File: src/rtl/fetch_stage.sv
// WISC instruction-fetch stage: owns the PC, talks to a variable-latency
// instruction memory and feeds decode through an IF/ID slot backed by a one-entry skid buffer.
module fetch_stage #(
    parameter logic [15:0] RESET_PC  = 16'h0000,
    parameter logic [15:0] NOP_INSTR = 16'h0800
) (
    input  logic        clk,
    input  logic        rst_n,
    input  logic        stall,
    input  logic        redirect,
    input  logic [15:0] redirect_pc,
    input  logic        halt,
    output logic        imem_req,
    output logic [15:0] imem_addr,
    input  logic [15:0] imem_rdata,
    input  logic        imem_done,
    output logic        if_valid,
    output logic [15:0] if_instr,
    output logic [15:0] if_pc,
    output logic [15:0] if_pc_next,
    output logic        halted,
    output logic        err
);
    localparam logic [1:0] FETCH  = 2'd0;
    localparam logic [1:0] HOLD   = 2'd1;
    localparam logic [1:0] DRAIN  = 2'd2;
    localparam logic [1:0] HALTED = 2'd3;

    logic [1:0]  state;
    logic [15:0] pc, target, buf_instr, buf_pc;
    logic        pending_halt;
    logic [15:0] pc_inc, redir_aligned;
    logic        consume;

    assign pc_inc        = pc + 16'd2;
    assign redir_aligned = {redirect_pc[15:1], 1'b0};
    assign consume       = if_valid && !stall;
    assign imem_req      = rst_n && (state == FETCH || state == DRAIN);
    // In DRAIN pc still holds the outstanding address; the new target waits in target
    assign imem_addr     = pc;

    always_ff @(posedge clk or negedge rst_n) begin
        if (!rst_n) begin
            state        <= FETCH;
            pc           <= RESET_PC;
            target       <= RESET_PC;
            buf_instr    <= NOP_INSTR;
            buf_pc       <= 16'h0000;
            pending_halt <= 1'b0;
            if_valid     <= 1'b0;
            if_instr     <= NOP_INSTR;
            if_pc        <= 16'h0000;
            if_pc_next   <= 16'h0000;
            halted       <= 1'b0;
            err          <= 1'b0;
        end else begin
            if (consume) begin
                if_valid <= 1'b0;
                if_instr <= NOP_INSTR;
            end
            case (state)
                FETCH: begin
                    if (redirect) begin
                        err          <= err | redirect_pc[0];
                        pending_halt <= 1'b0;
                        if_valid     <= 1'b0;
                        if_instr     <= NOP_INSTR;
                        if (imem_done) pc <= redir_aligned;
                        else begin
                            target <= redir_aligned;
                            state  <= DRAIN;
                        end
                    end else if (halt) begin
                        if (!imem_done) begin
                            pending_halt <= 1'b1;
                            target       <= pc;
                            state        <= DRAIN;
                        end else begin
                            state  <= HALTED;
                            halted <= 1'b1;
                        end
                    end else if (imem_done) begin
                        pc <= pc_inc;
                        if (!if_valid || !stall) begin
                            if_valid   <= 1'b1;
                            if_instr   <= imem_rdata;
                            if_pc      <= pc;
                            if_pc_next <= pc_inc;
                        end else begin
                            buf_instr <= imem_rdata;
                            buf_pc    <= pc;
                            state     <= HOLD;
                        end
                    end
                end
                HOLD: begin
                    if (redirect) begin
                        err          <= err | redirect_pc[0];
                        pending_halt <= 1'b0;
                        if_valid     <= 1'b0;
                        if_instr     <= NOP_INSTR;
                        pc           <= redir_aligned;
                        state        <= FETCH;
                    end else if (halt) begin
                        state  <= HALTED;
                        halted <= 1'b1;
                    end else if (!stall) begin
                        if_valid   <= 1'b1;
                        if_instr   <= buf_instr;
                        if_pc      <= buf_pc;
                        if_pc_next <= buf_pc + 16'd2;
                        state      <= FETCH;
                    end
                end
                DRAIN: begin
                    if (redirect) begin
                        err          <= err | redirect_pc[0];
                        pending_halt <= 1'b0;
                        if_valid     <= 1'b0;
                        if_instr     <= NOP_INSTR;
                        if (imem_done) begin
                            pc    <= redir_aligned;
                            state <= FETCH;
                        end else target <= redir_aligned;
                    end else begin
                        // A halt seen while draining waits for the outstanding request
                        // so the memory never sees a request withdrawn mid-flight.
                        if (halt) pending_halt <= 1'b1;
                        if (imem_done) begin
                            if (pending_halt || halt) begin
                                state  <= HALTED;
                                halted <= 1'b1;
                            end else begin
                                pc    <= target;
                                state <= FETCH;
                            end
                        end
                    end
                end
                default: ;
            endcase
        end
    end
endmodule

File: config.mk
export PLATFORM = ihp-sg13g2
export DESIGN_NAME = fetch_stage
export DESIGN_NICKNAME = d
export VERILOG_FILES = /design/src/rtl/fetch_stage.sv
export SDC_FILE = /design/constraint.sdc
export NUM_CORES = 1
export LEC_CHECK = 0
export BUFFER_PORTS_ARGS = -buffer_cell sg13g2_buf_2
export CELL_PAD_IN_SITES_DETAIL_PLACEMENT = 0
export CELL_PAD_IN_SITES_GLOBAL_PLACEMENT = 1
export CORE_MARGIN = 35
export CORE_UTILIZATION = 30
export DETAILED_ROUTE_END_ITERATION = 10
export PLACE_DENSITY = 0.55
export RECOVER_POWER = 100
export SKIP_CTS_REPAIR_TIMING = 1
export SYNTH_ARGS = -nofsm -noshare
export SYNTH_HDL_FRONTEND = slang
export SYNTH_SLANG_ARGS = --single-unit
File: constraint.sdc
create_clock -name clk -period 1.27 [get_ports clk]
set_input_delay 0.1905 -clock clk [delete_from_list [all_inputs] [get_ports clk]]
set_output_delay 0.1905 -clock clk [all_outputs]
set_load 0.01 [all_outputs]
==> results.toml, run 1 <==
[outcome]
status = "complete, but fails checks"
violations = "fanout limit"

[logic_synthesis]
synth_area_um2 = 12000
synth.yosys.seq_area_share_pct = 47.6
synth_area_leaders = "dfrbpq_1 (48%), mux2_1 (10%), o21ai_1 (5.9%), nand2_1 (5.8%), buf_8 (2.9%)"
ys_warn_count = 1
ys.flop_type = "dfrbpq_1"
yosys_register_bits = 117
yosysTopAreaCellShare_pct = 47.6
netlist_instances = 696
syn_area_per_cell_um2 = 17.3
synth_largest_area_cell = "dfrbpq_1"
syn-num-nets = 734
ys_types = 35

[critical_path]
cpMaxStageDelayCell = "dfrbpq_2"
reg2regPathDepth = 6
crit_fanout = 8
worst-setup-path-type = "register to register"
worst_path_largest_cell_delay_ns = 0.20
reg2reg_from = "state[0]$_DFFE_PN0P_"
required_ns = 1.51
critPathTopFamily = "buffers and inverters"
worstPathArrival_ns = 1.46
r2r-end = "buf_instr[8]$_DFFE_PN0P_"
reg2reg_slack_ns = 0.05
cp_cell_sequence = "buf_2 > nor3_1 > nand4_1 > buf_2 > buf_4 > mux2_1"
cp_num_buf_inv = 3
cp_common_cell = "buf_2"
crit_path_start_kind = "register"
end_kind = "register"
crit_cells = 6

[final_layout]
final_util_pct = 38.6
diodes = 0
layout-drive-gt1-share_pct = 18.5
design_area_um2 = 15200
nets = 992
area_delta_synth_final_pct = 26.1
final_cell_mix = "buf_1 (177), dfrbpq_1 (110), nand2_1 (97), o21ai_1 (78), buf_2 (73)"
final_common_cell = "buf_1"

[detailed_routing]
wirelength_metal2_mm = 15.1
drc = 0
drtIter0Drc = 273
firstDrtPassIters = 4
routed.top_layer = "Metal4"
dr_wl_metal3_mm = 14.6
vias_per_cell = 6.05
wirelength_mm = 30.2
vias = 5830
wl_metal4_um = 430
ant_nets = 0
wl_per_cell_um = 31.4

[power]
combPwrFrac_pct = 24.8
sw_frac_of_total_pct = 25.8
p_switching_mw = 4.14
leakagePower_nw = 1590
power_density_nw_per_um2 = 1060
ir_drop_mv = 13.9
clkPwrFrac_pct = 32.8
p_int_mw = 11.9
pwr-share-seq_pct = 42.4

[global_routing]
grt_pass1_wl_mm = 44.9
grt_antenna_before_repair = 0
globalRouteOverflowTotal = 0
grt_max_degree = 17
grt_pass1_vias = 6167
track_usage_pct = 5.39

[clock_tree]
clockRootBuffer = "buf_8"
clock_path_buffers = 3
cts_tree = "built"
clk_pin_slew_ns = 0.02
clock_latency_ns = 0.38
cts_num_sinks = 117
h-tree-depth = 5
cts_made_buffers = 49

[place]
routabilityCongestion = 0.509
detailed_place_hpwl_mm = 24.1
dpl_cell_area_um2 = 13500
io_buffers = 105

[sta]
drv_slew = 0
finalHoldViolations = 0
skew_ns = 0.0210
final_period_minus_worst_setup_slack_ns = 1.22
slew_headroom_pct = 87.1
setup_violations = 0
fmax_mhz = 818
drv_fanout = 1
worst_pin_slew_ns = 0.325
rsz0062_at_grt = "yes"
fin_crit_sh_pct = 96.2

[hold_path]
hold_path_depth = 2
hold_end = "err$_DFFE_PN0P_"
hold_class = "input port to register"
worstHoldStart = "redirect_pc[0]"

[floorplan]
dieArea_um2 = 73100
coreArea_um2 = 39300
dieWidth_um = 270
std_cell_rows = 52
io_pins = 106
die_h_um = 270
taps = 0
floorplan.initialDensity_pct = 30.6

[flow_run]
drv_cap = 0
power groups by stage:
stage / sequential, mW / combinational [mW] / clock, mW
3_5_place_dp: 6.86 / 4.09 / 0
5_1_grt: 6.91 / 4.47 / 5.56
4_1_cts: 6.82 / 4.11 / 5.33
2_1_floorplan: 6.84 / 2.52 / 0
6_report: 6.82 / 3.98 / 5.27
3_3_place_gp: 6.84 / 4.07 / 0
worst max-delay path by stage:
stage,from,endpoint,slack [ns]
2_1_floorplan,imem_addr[7]$_DFFE_PN0P_,if_pc_next[12]$_DFFE_PN0P_,0.14
3_3_place_gp,state[0]$_DFFE_PN0P_,imem_addr[3]$_DFFE_PN0P_,-0.03
3_5_place_dp,state[0]$_DFFE_PN0P_,imem_addr[7]$_DFFE_PN0P_,-0.05
4_1_cts,state[0]$_DFFE_PN0P_,imem_addr[7]$_DFFE_PN0P_,-0.11
5_1_grt,state[0]$_DFFE_PN0P_,buf_instr[14]$_DFFE_PN0P_,-0.02
6_report,state[0]$_DFFE_PN0P_,buf_instr[8]$_DFFE_PN0P_,0.05
cell type report:
cell class                      instances  area, um2
Inverter                               28        152
Fill cell                            2557      24200
Sequential cell                       117       5740
Timing Repair Buffer                  282       2530
Multi-Input combinational cell        476       5190
Clock inverter                         11       59.9
Clock buffer                           49       1500
kinds of logic after synthesis:
family	Yosys count	share of synthesized area, %
compound gates	152	12.7
simple gates	227	16.4
buf+inv	103	9.56
xor+xnor	28	3.38
flops	117	47.6
mux	69	10.4
synthesized netlist by cell type, types with 4 or more instances:
master / instances
dfrbpq_1: 117
nand2_1: 97
o21ai_1: 78
mux2_1: 69
nor2_1: 33
a21oi_1: 28
inv_1: 28
a22oi_1: 25
buf_1: 24
buf_2: 21
nor3_1: 21
xnor2_1: 18
buf_8: 15
nand3_1: 15
a221oi_1: 14
nand4_1: 14
buf_4: 13
and2_1: 11
xor2_1: 10
nand2b_1: 8
a21o_1: 7
nor2b_1: 5
nor4_2: 5
nor4_1: 4
per-layer routing:
metal	global-route usage [%]	vias up
Metal1	-	3031
Metal2	12.3	2732
Metal3	9.53	67
Metal4	0	0
Metal5	0	-
stage by stage:
stage	std cells	TNS, ns	power, mW	worst slack, ns	hold slack [ns]
2_1_floorplan	696	0	9.36	0.136	0.263
3_3_place_gp	884	-0.142	10.9	-0.0308	0.270
3_5_place_dp	884	-0.151	10.9	-0.0518	0.276
4_1_cts	944	-0.370	16.3	-0.109	-0.0317
5_1_grt	963	-0.108	17.0	-0.0219	0.000831
6_report	963	0	16.1	0.0476	0.0161
worst register-to-register path, stage by stage, from the launching register on:
cell and delay, ns:
dfrbpq_2 0.20, buf_2 0.12, nor3_1 0.14, nand4_1 0.16, buf_2 0.19, buf_4 0.14, mux2_1 0.15
sequential cells by signal, indices dropped and copies added (netlist names):
register      count
target           16
if_instr         16
halted            1
pending_halt      1
buf_instr        16
if_pc_next       15
if_valid          1
if_pc            16
buf_pc           16
state             2
imem_addr        16
err               1
(Power assumes the default switching activity.)
==> run 2: changes to the inputs <==
--- a/config.mk
+++ b/config.mk
@@ -13,6 +13,7 @@
 export DETAILED_ROUTE_END_ITERATION = 10
 export PLACE_DENSITY = 0.55
 export RECOVER_POWER = 100
+export REMOVE_ABC_BUFFERS = 1
 export SKIP_CTS_REPAIR_TIMING = 1
 export SYNTH_ARGS = -nofsm -noshare
 export SYNTH_HDL_FRONTEND = slang
==> run 2 against run 1 <==
  * The flow still finishes with violations (fanout limit)
  * Non-clock buffer count is 3 lower
  * Total power is 0.21% higher
  * Cell count is 0.31% lower
  * Critical path depth is 1 higher
  * Sequential power hardly changed
  * Setup slack better by 0.025 ns
  * Global-route usage is 0.11 points lower
  * Sequential cell count stayed put
  * Hold slack better by 0.013 ns
  * Combinational power is 3% higher
  * Sequential share of layout area is 0.44 points lower
==> results.toml, run 2 (same netlist as run 1, synthesis figures left out) <==
[critical_path]
reg2reg_slack_ns = 0.07
cp_cell_sequence = "nand4_1 > buf_4 > buf_2 > nor4_2 > xnor2_1 > mux2_1 > o21ai_1"
worst-setup-path-type = "register to register"
end_kind = "register"
reg2reg_from = "imem_addr[4]$_DFFE_PN0P_"
cpMaxStageDelayCell = "dfrbpq_1"
crit_fanout = 6
cp_num_buf_inv = 2
required_ns = 1.50
critPathTopFamily = "simple AND/OR/NAND/NOR gates"
crit_path_start_kind = "register"
r2r-end = "if_pc_next[14]$_DFFE_PN0P_"
worstPathArrival_ns = 1.43
reg2regPathDepth = 7
worst_path_largest_cell_delay_ns = 0.19

[sta]
rsz0062_at_grt = "yes"
slew_headroom_pct = 85.0
drv_slew = 0
skew_ns = 0.00768
drv_fanout = 1
fin_crit_sh_pct = 94.3
tns_ns = 0
setup_violations = 0
finalHoldViolations = 0
worst_pin_slew_ns = 0.376
final_period_minus_worst_setup_slack_ns = 1.20
fmax_mhz = 835

[clock_tree]
cts_made_buffers = 49
clk_pin_slew_ns = 0.02
cts_num_sinks = 117
clock_latency_ns = 0.37
cts_tree = "built"
h-tree-depth = 5
clock_path_buffers = 3
clockRootBuffer = "buf_8"

[final_layout]
regArea_um2 = 5740
multi_input_area_um2 = 5180
diodes = 0
layoutNonFillerInstCount = 960
layout-drive-gt1-share_pct = 22.7
fillers = 2536
nets = 989
area_delta_synth_final_pct = 27.5
final_common_cell = "buf_2"
final_util_pct = 39.0
final_cell_mix = "buf_2 (119), buf_1 (117), dfrbpq_1 (113), nand2_1 (97), o21ai_1 (78)"

[detailed_routing]
drc = 0
vias_per_cell = 6.01
vias = 5772
wl_metal4_um = 318
firstDrtPassIters = 4
wirelength_mm = 29.9
drtIter0Drc = 230
wirelength_metal2_mm = 15.2
ant_nets = 0
dr_wl_metal3_mm = 14.3
wl_per_cell_um = 31.1

[power]
leakagePower_nw = 1590
p_switching_mw = 4.11
sw_frac_of_total_pct = 25.5
p_int_mw = 12.0
combPwrFrac_pct = 25.3
ir_drop_mv = 19.1
clkPwrFrac_pct = 32.5
pwr-share-seq_pct = 42.1
power_density_nw_per_um2 = 1050
p_total_mw = 16.1

[floorplan]
std_cell_rows = 52
io_pins = 106
die_h_um = 270
taps = 0
dieArea_um2 = 73100
floorplan.initialDensity_pct = 30.6
dieWidth_um = 270
coreArea_um2 = 39300

[global_routing]
grt_pass1_vias = 6131
grt_max_degree = 17
globalRouteOverflowTotal = 0
track_usage_pct = 5.28
grt_antenna_before_repair = 0
grt_pass1_wl_mm = 44.0

[place]
io_buffers = 105
detailed_place_hpwl_mm = 23.9
routabilityCongestion = 0.506
numPlacedInstances = 875

[outcome]
violations = "fanout limit"
status = "complete, but fails checks"

[flow_run]
drv_cap = 0

[hold_path]
hold_class = "input port to register"
hold_path_depth = 3
worstHoldStart = "imem_rdata[15]"
hold_end = "if_instr[15]$_DFF_PN0_"
run 2: layout make-up:
cell class | count | share of cell area, %
flip-flops and latches | 117 | 37.4
clock buffers | 49 | 9.80
repair buffers | 279 | 17.7
inverters | 28 | 0.993
clock inverters | 11 | 0.390
multi-input cells | 476 | 33.8
run 2: through the flow:
stage	area, um2	hold slack, ns	setup slack [ns]
final	15300	0.0293	0.0730
after global placement	13400	0.268	-0.0256
after floorplan	11000	0.263	-1.75
after detailed placement	13400	0.272	-0.00216
after CTS	15000	-0.0383	-0.0324
after global routing	15300	0.000123	-0.0316
run 2: tightest hold or removal path: cells and delay by family:
family	cells	cell delay [ns]
and+or+nand+nor	1	0.04
AOI/OAI and AO/OA	1	0.05
buffers and inverters	1	0.06
run 2: worst max path at each step:
stage	from	endpoint	slack [ns]	cells past startpoint
2_1_floorplan	state[0]$_DFFE_PN0P_	if_instr[0]$_DFF_PN0_	-1.75	5
6_report	imem_addr[4]$_DFFE_PN0P_	if_pc_next[14]$_DFFE_PN0P_	0.07	7
5_1_grt	imem_addr[4]$_DFFE_PN0P_	if_pc_next[13]$_DFFE_PN0P_	-0.03	7
4_1_cts	state[0]$_DFFE_PN0P_	if_pc[4]$_DFFE_PN0P_	-0.03	7
3_3_place_gp	redirect	imem_addr[2]$_DFFE_PN0P_	-0.03	7
3_5_place_dp	state[0]$_DFFE_PN0P_	if_pc[2]$_DFFE_PN0P_	-0.002	7
run 2: per-layer routing:
metal,track usage (%),vias up,share of wire [%]
Metal1,-,3021,-
Metal2,12.1,2679,51
Metal3,9.23,68,48
Metal4,0,4,1.1
Metal5,0,-,0.054
run 2: power by group through the flow:
stage                     Clock, mW  Sequential, mW  Combinational, mW
final                          5.24            6.79               4.08
after global placement            0            6.82               4.04
after detailed placement          0            6.83               4.08
after global routing           5.50            6.88               4.59
after CTS                      5.30            6.79               4.10
after floorplan                   0            7.04               1.69
==> run 3: changes to the inputs <==
--- a/config.mk
+++ b/config.mk
@@ -9,9 +9,9 @@
 export CELL_PAD_IN_SITES_DETAIL_PLACEMENT = 0
 export CELL_PAD_IN_SITES_GLOBAL_PLACEMENT = 1
 export CORE_MARGIN = 35
-export CORE_UTILIZATION = 30
+export CORE_UTILIZATION = 40
 export DETAILED_ROUTE_END_ITERATION = 10
-export PLACE_DENSITY = 0.55
+export PLACE_DENSITY = 0.71
 export RECOVER_POWER = 100
 export REMOVE_ABC_BUFFERS = 1
 export SKIP_CTS_REPAIR_TIMING = 1
==> run 3 against run 2 <==
  * The run still ends with fanout limit unresolved
  * Hold slack is essentially flat
  * Cell count shrank 1.1%
  * Critical path depth decreased by 1
  * Highest routed layer is now Metal4
==> results.toml, run 3 (same netlist as run 1, synthesis figures left out) <==
[sta]
fmax_mhz = 825
setup_violations = 0
drv_slew = 0
whs_ns = 0.0295
finalWorstSetupSlack_ns = 0.0581
finalHoldViolations = 0
final_period_minus_worst_setup_slack_ns = 1.21
skew_ns = 0.00850
drv_fanout = 1
fin_crit_sh_pct = 95.4
slew_headroom_pct = 89.2
worst_pin_slew_ns = 0.271
rsz0062_at_grt = "yes"
tns_ns = 0

[critical_path]
crit_path_start_kind = "register"
worst-setup-path-type = "register to register"
reg2reg_from = "state[1]$_DFFE_PN0P_"
cp_common_cell = "mux2_1"
required_ns = 1.52
cp_cell_sequence = "nand2b_1 > buf_1 > buf_4 > buf_2 > mux2_1 > mux2_1"
worstPathArrival_ns = 1.47
crit_fanout = 8
r2r-end = "if_pc[2]$_DFFE_PN0P_"
worst_path_largest_cell_delay_ns = 0.23
cpMaxStageDelayCell = "dfrbpq_1"
reg2reg_slack_ns = 0.06
end_kind = "register"
reg2regPathDepth = 6

[place]
detailed_place_hpwl_mm = 22.4
numPlacedInstances = 870
routabilityCongestion = 0.520
io_buffers = 105
dp_slack_ns = -0.0125

[final_layout]
nets = 978
layout-drive-gt1-share_pct = 14.3
diodes = 0
fillers = 1741
final_cell_mix = "buf_1 (194), dfrbpq_1 (113), nand2_1 (97), o21ai_1 (78), mux2_1 (69)"
layoutNonFillerInstCount = 949
final_common_cell = "buf_1"
area_delta_synth_final_pct = 23.9

[floorplan]
io_pins = 106
taps = 0
coreArea_um2 = 29500
floorplan.initialDensity_pct = 40.8
die_h_um = 243
std_cell_rows = 45
dieWidth_um = 243
dieArea_um2 = 59300

[detailed_routing]
vias_per_cell = 6.08
wirelength_metal2_mm = 14.8
drc = 0
vias = 5770
dr_wl_metal3_mm = 13.0
wirelength_mm = 28.3
wl_metal4_um = 445
firstDrtPassIters = 5
wl_per_cell_um = 29.8
ant_nets = 0
drtIter0Drc = 257

[power]
power_density_nw_per_um2 = 1070
leakagePower_nw = 1000
sw_frac_of_total_pct = 25.8
p_switching_mw = 4.12
combPwrFrac_pct = 24.3
p_int_mw = 11.8
pwr-share-seq_pct = 42.7
p_total_mw = 15.9
clkPwrFrac_pct = 33.0
ir_drop_mv = 14.1

[clock_tree]
cts_made_buffers = 49
clock_path_buffers = 3
clock_latency_ns = 0.37
clk_pin_slew_ns = 0.02
h-tree-depth = 5
cts_num_sinks = 117
cts_tree = "built"
clockRootBuffer = "buf_8"

[global_routing]
grt_pass1_vias = 5967
grt_max_degree = 17
track_usage_pct = 6.31
grt_antenna_before_repair = 0
globalRouteOverflowTotal = 0
grt_pass1_wl_mm = 42.3

[outcome]
violations = "fanout limit"
status = "complete, but fails checks"

[hold_path]
hold_class = "input port to register"
hold_end = "buf_instr[1]$_DFFE_PN0P_"
worstHoldStart = "imem_rdata[1]"
hold_path_depth = 2

[flow_run]
drv_cap = 0
run 3: cell count changes in the layout (fill, tap and decap cells not counted), moves of 5 or more:
cell | before | now
buf_2 | 119 | 51
dlygate4sd3_1 | 13 | 3
buf_4 | 15 | 10
buf_8 | 48 | 43
buf_1 | 117 | 194
run 3: metal layers:
metal	share of wire, %	up-vias	GRT usage, %
Metal4	1.6	0	0
Metal3	46	87	10.5
Metal1	-	3002	-
Metal2	52	2681	15.1
Metal5	0	-	0
run 3: how the worst max path moves through the flow:
stage | startpoint | to | depth (start not counted)
after floorplan | state[0]$_DFFE_PN0P_ | if_instr[0]$_DFF_PN0_ | 5
after global placement | redirect | imem_addr[2]$_DFFE_PN0P_ | 8
after detailed placement | state[1]$_DFFE_PN0P_ | target[11]$_DFFE_PN0P_ | 9
after CTS | state[1]$_DFFE_PN0P_ | target[11]$_DFFE_PN0P_ | 9
after global routing | imem_addr[4]$_DFFE_PN0P_ | if_pc_next[12]$_DFFE_PN0P_ | 7
final | state[1]$_DFFE_PN0P_ | if_pc[2]$_DFFE_PN0P_ | 6
run 3: area by class of cell:
type                            instances  area (um2)  share of cell area [%]
Clock inverter                         11        59.9                   0.402
Clock buffer                           49        1500                    10.1
Timing Repair Buffer                  268        2300                    15.4
Inverter                               28         152                    1.02
Sequential cell                       117        5740                    38.5
Multi-Input combinational cell        476        5160                    34.6
run 3: worst max-delay path, delay by kind of cell, from the launching register on:
| family | cells | cell delay (ns) |
|---|---|---|
| buffers and inverters | 3 | 0.42 |
| and+or+nand+nor | 1 | 0.15 |
| DFF | 1 | 0.23 |
| muxes | 2 | 0.29 |
run 3: power groups by stage:
stage               Combinational (mW)  Sequential (mW)  Clock [mW]
global placement                  3.99             6.82           0
global route                      4.32             6.90        5.52
finish                            3.87             6.81        5.27
floorplan                         1.69             7.04           0
CTS                               4.06             6.81        5.31
detailed placement                4.05             6.85           0
run 3: stage by stage:
step | util, % | cell area (um2)
finish | 50.6 | 14900
global route | 50.6 | 14900
CTS | 50.8 | 15000
detailed placement | 45.5 | 13400
global placement | 45.4 | 13400
floorplan | - | 11000
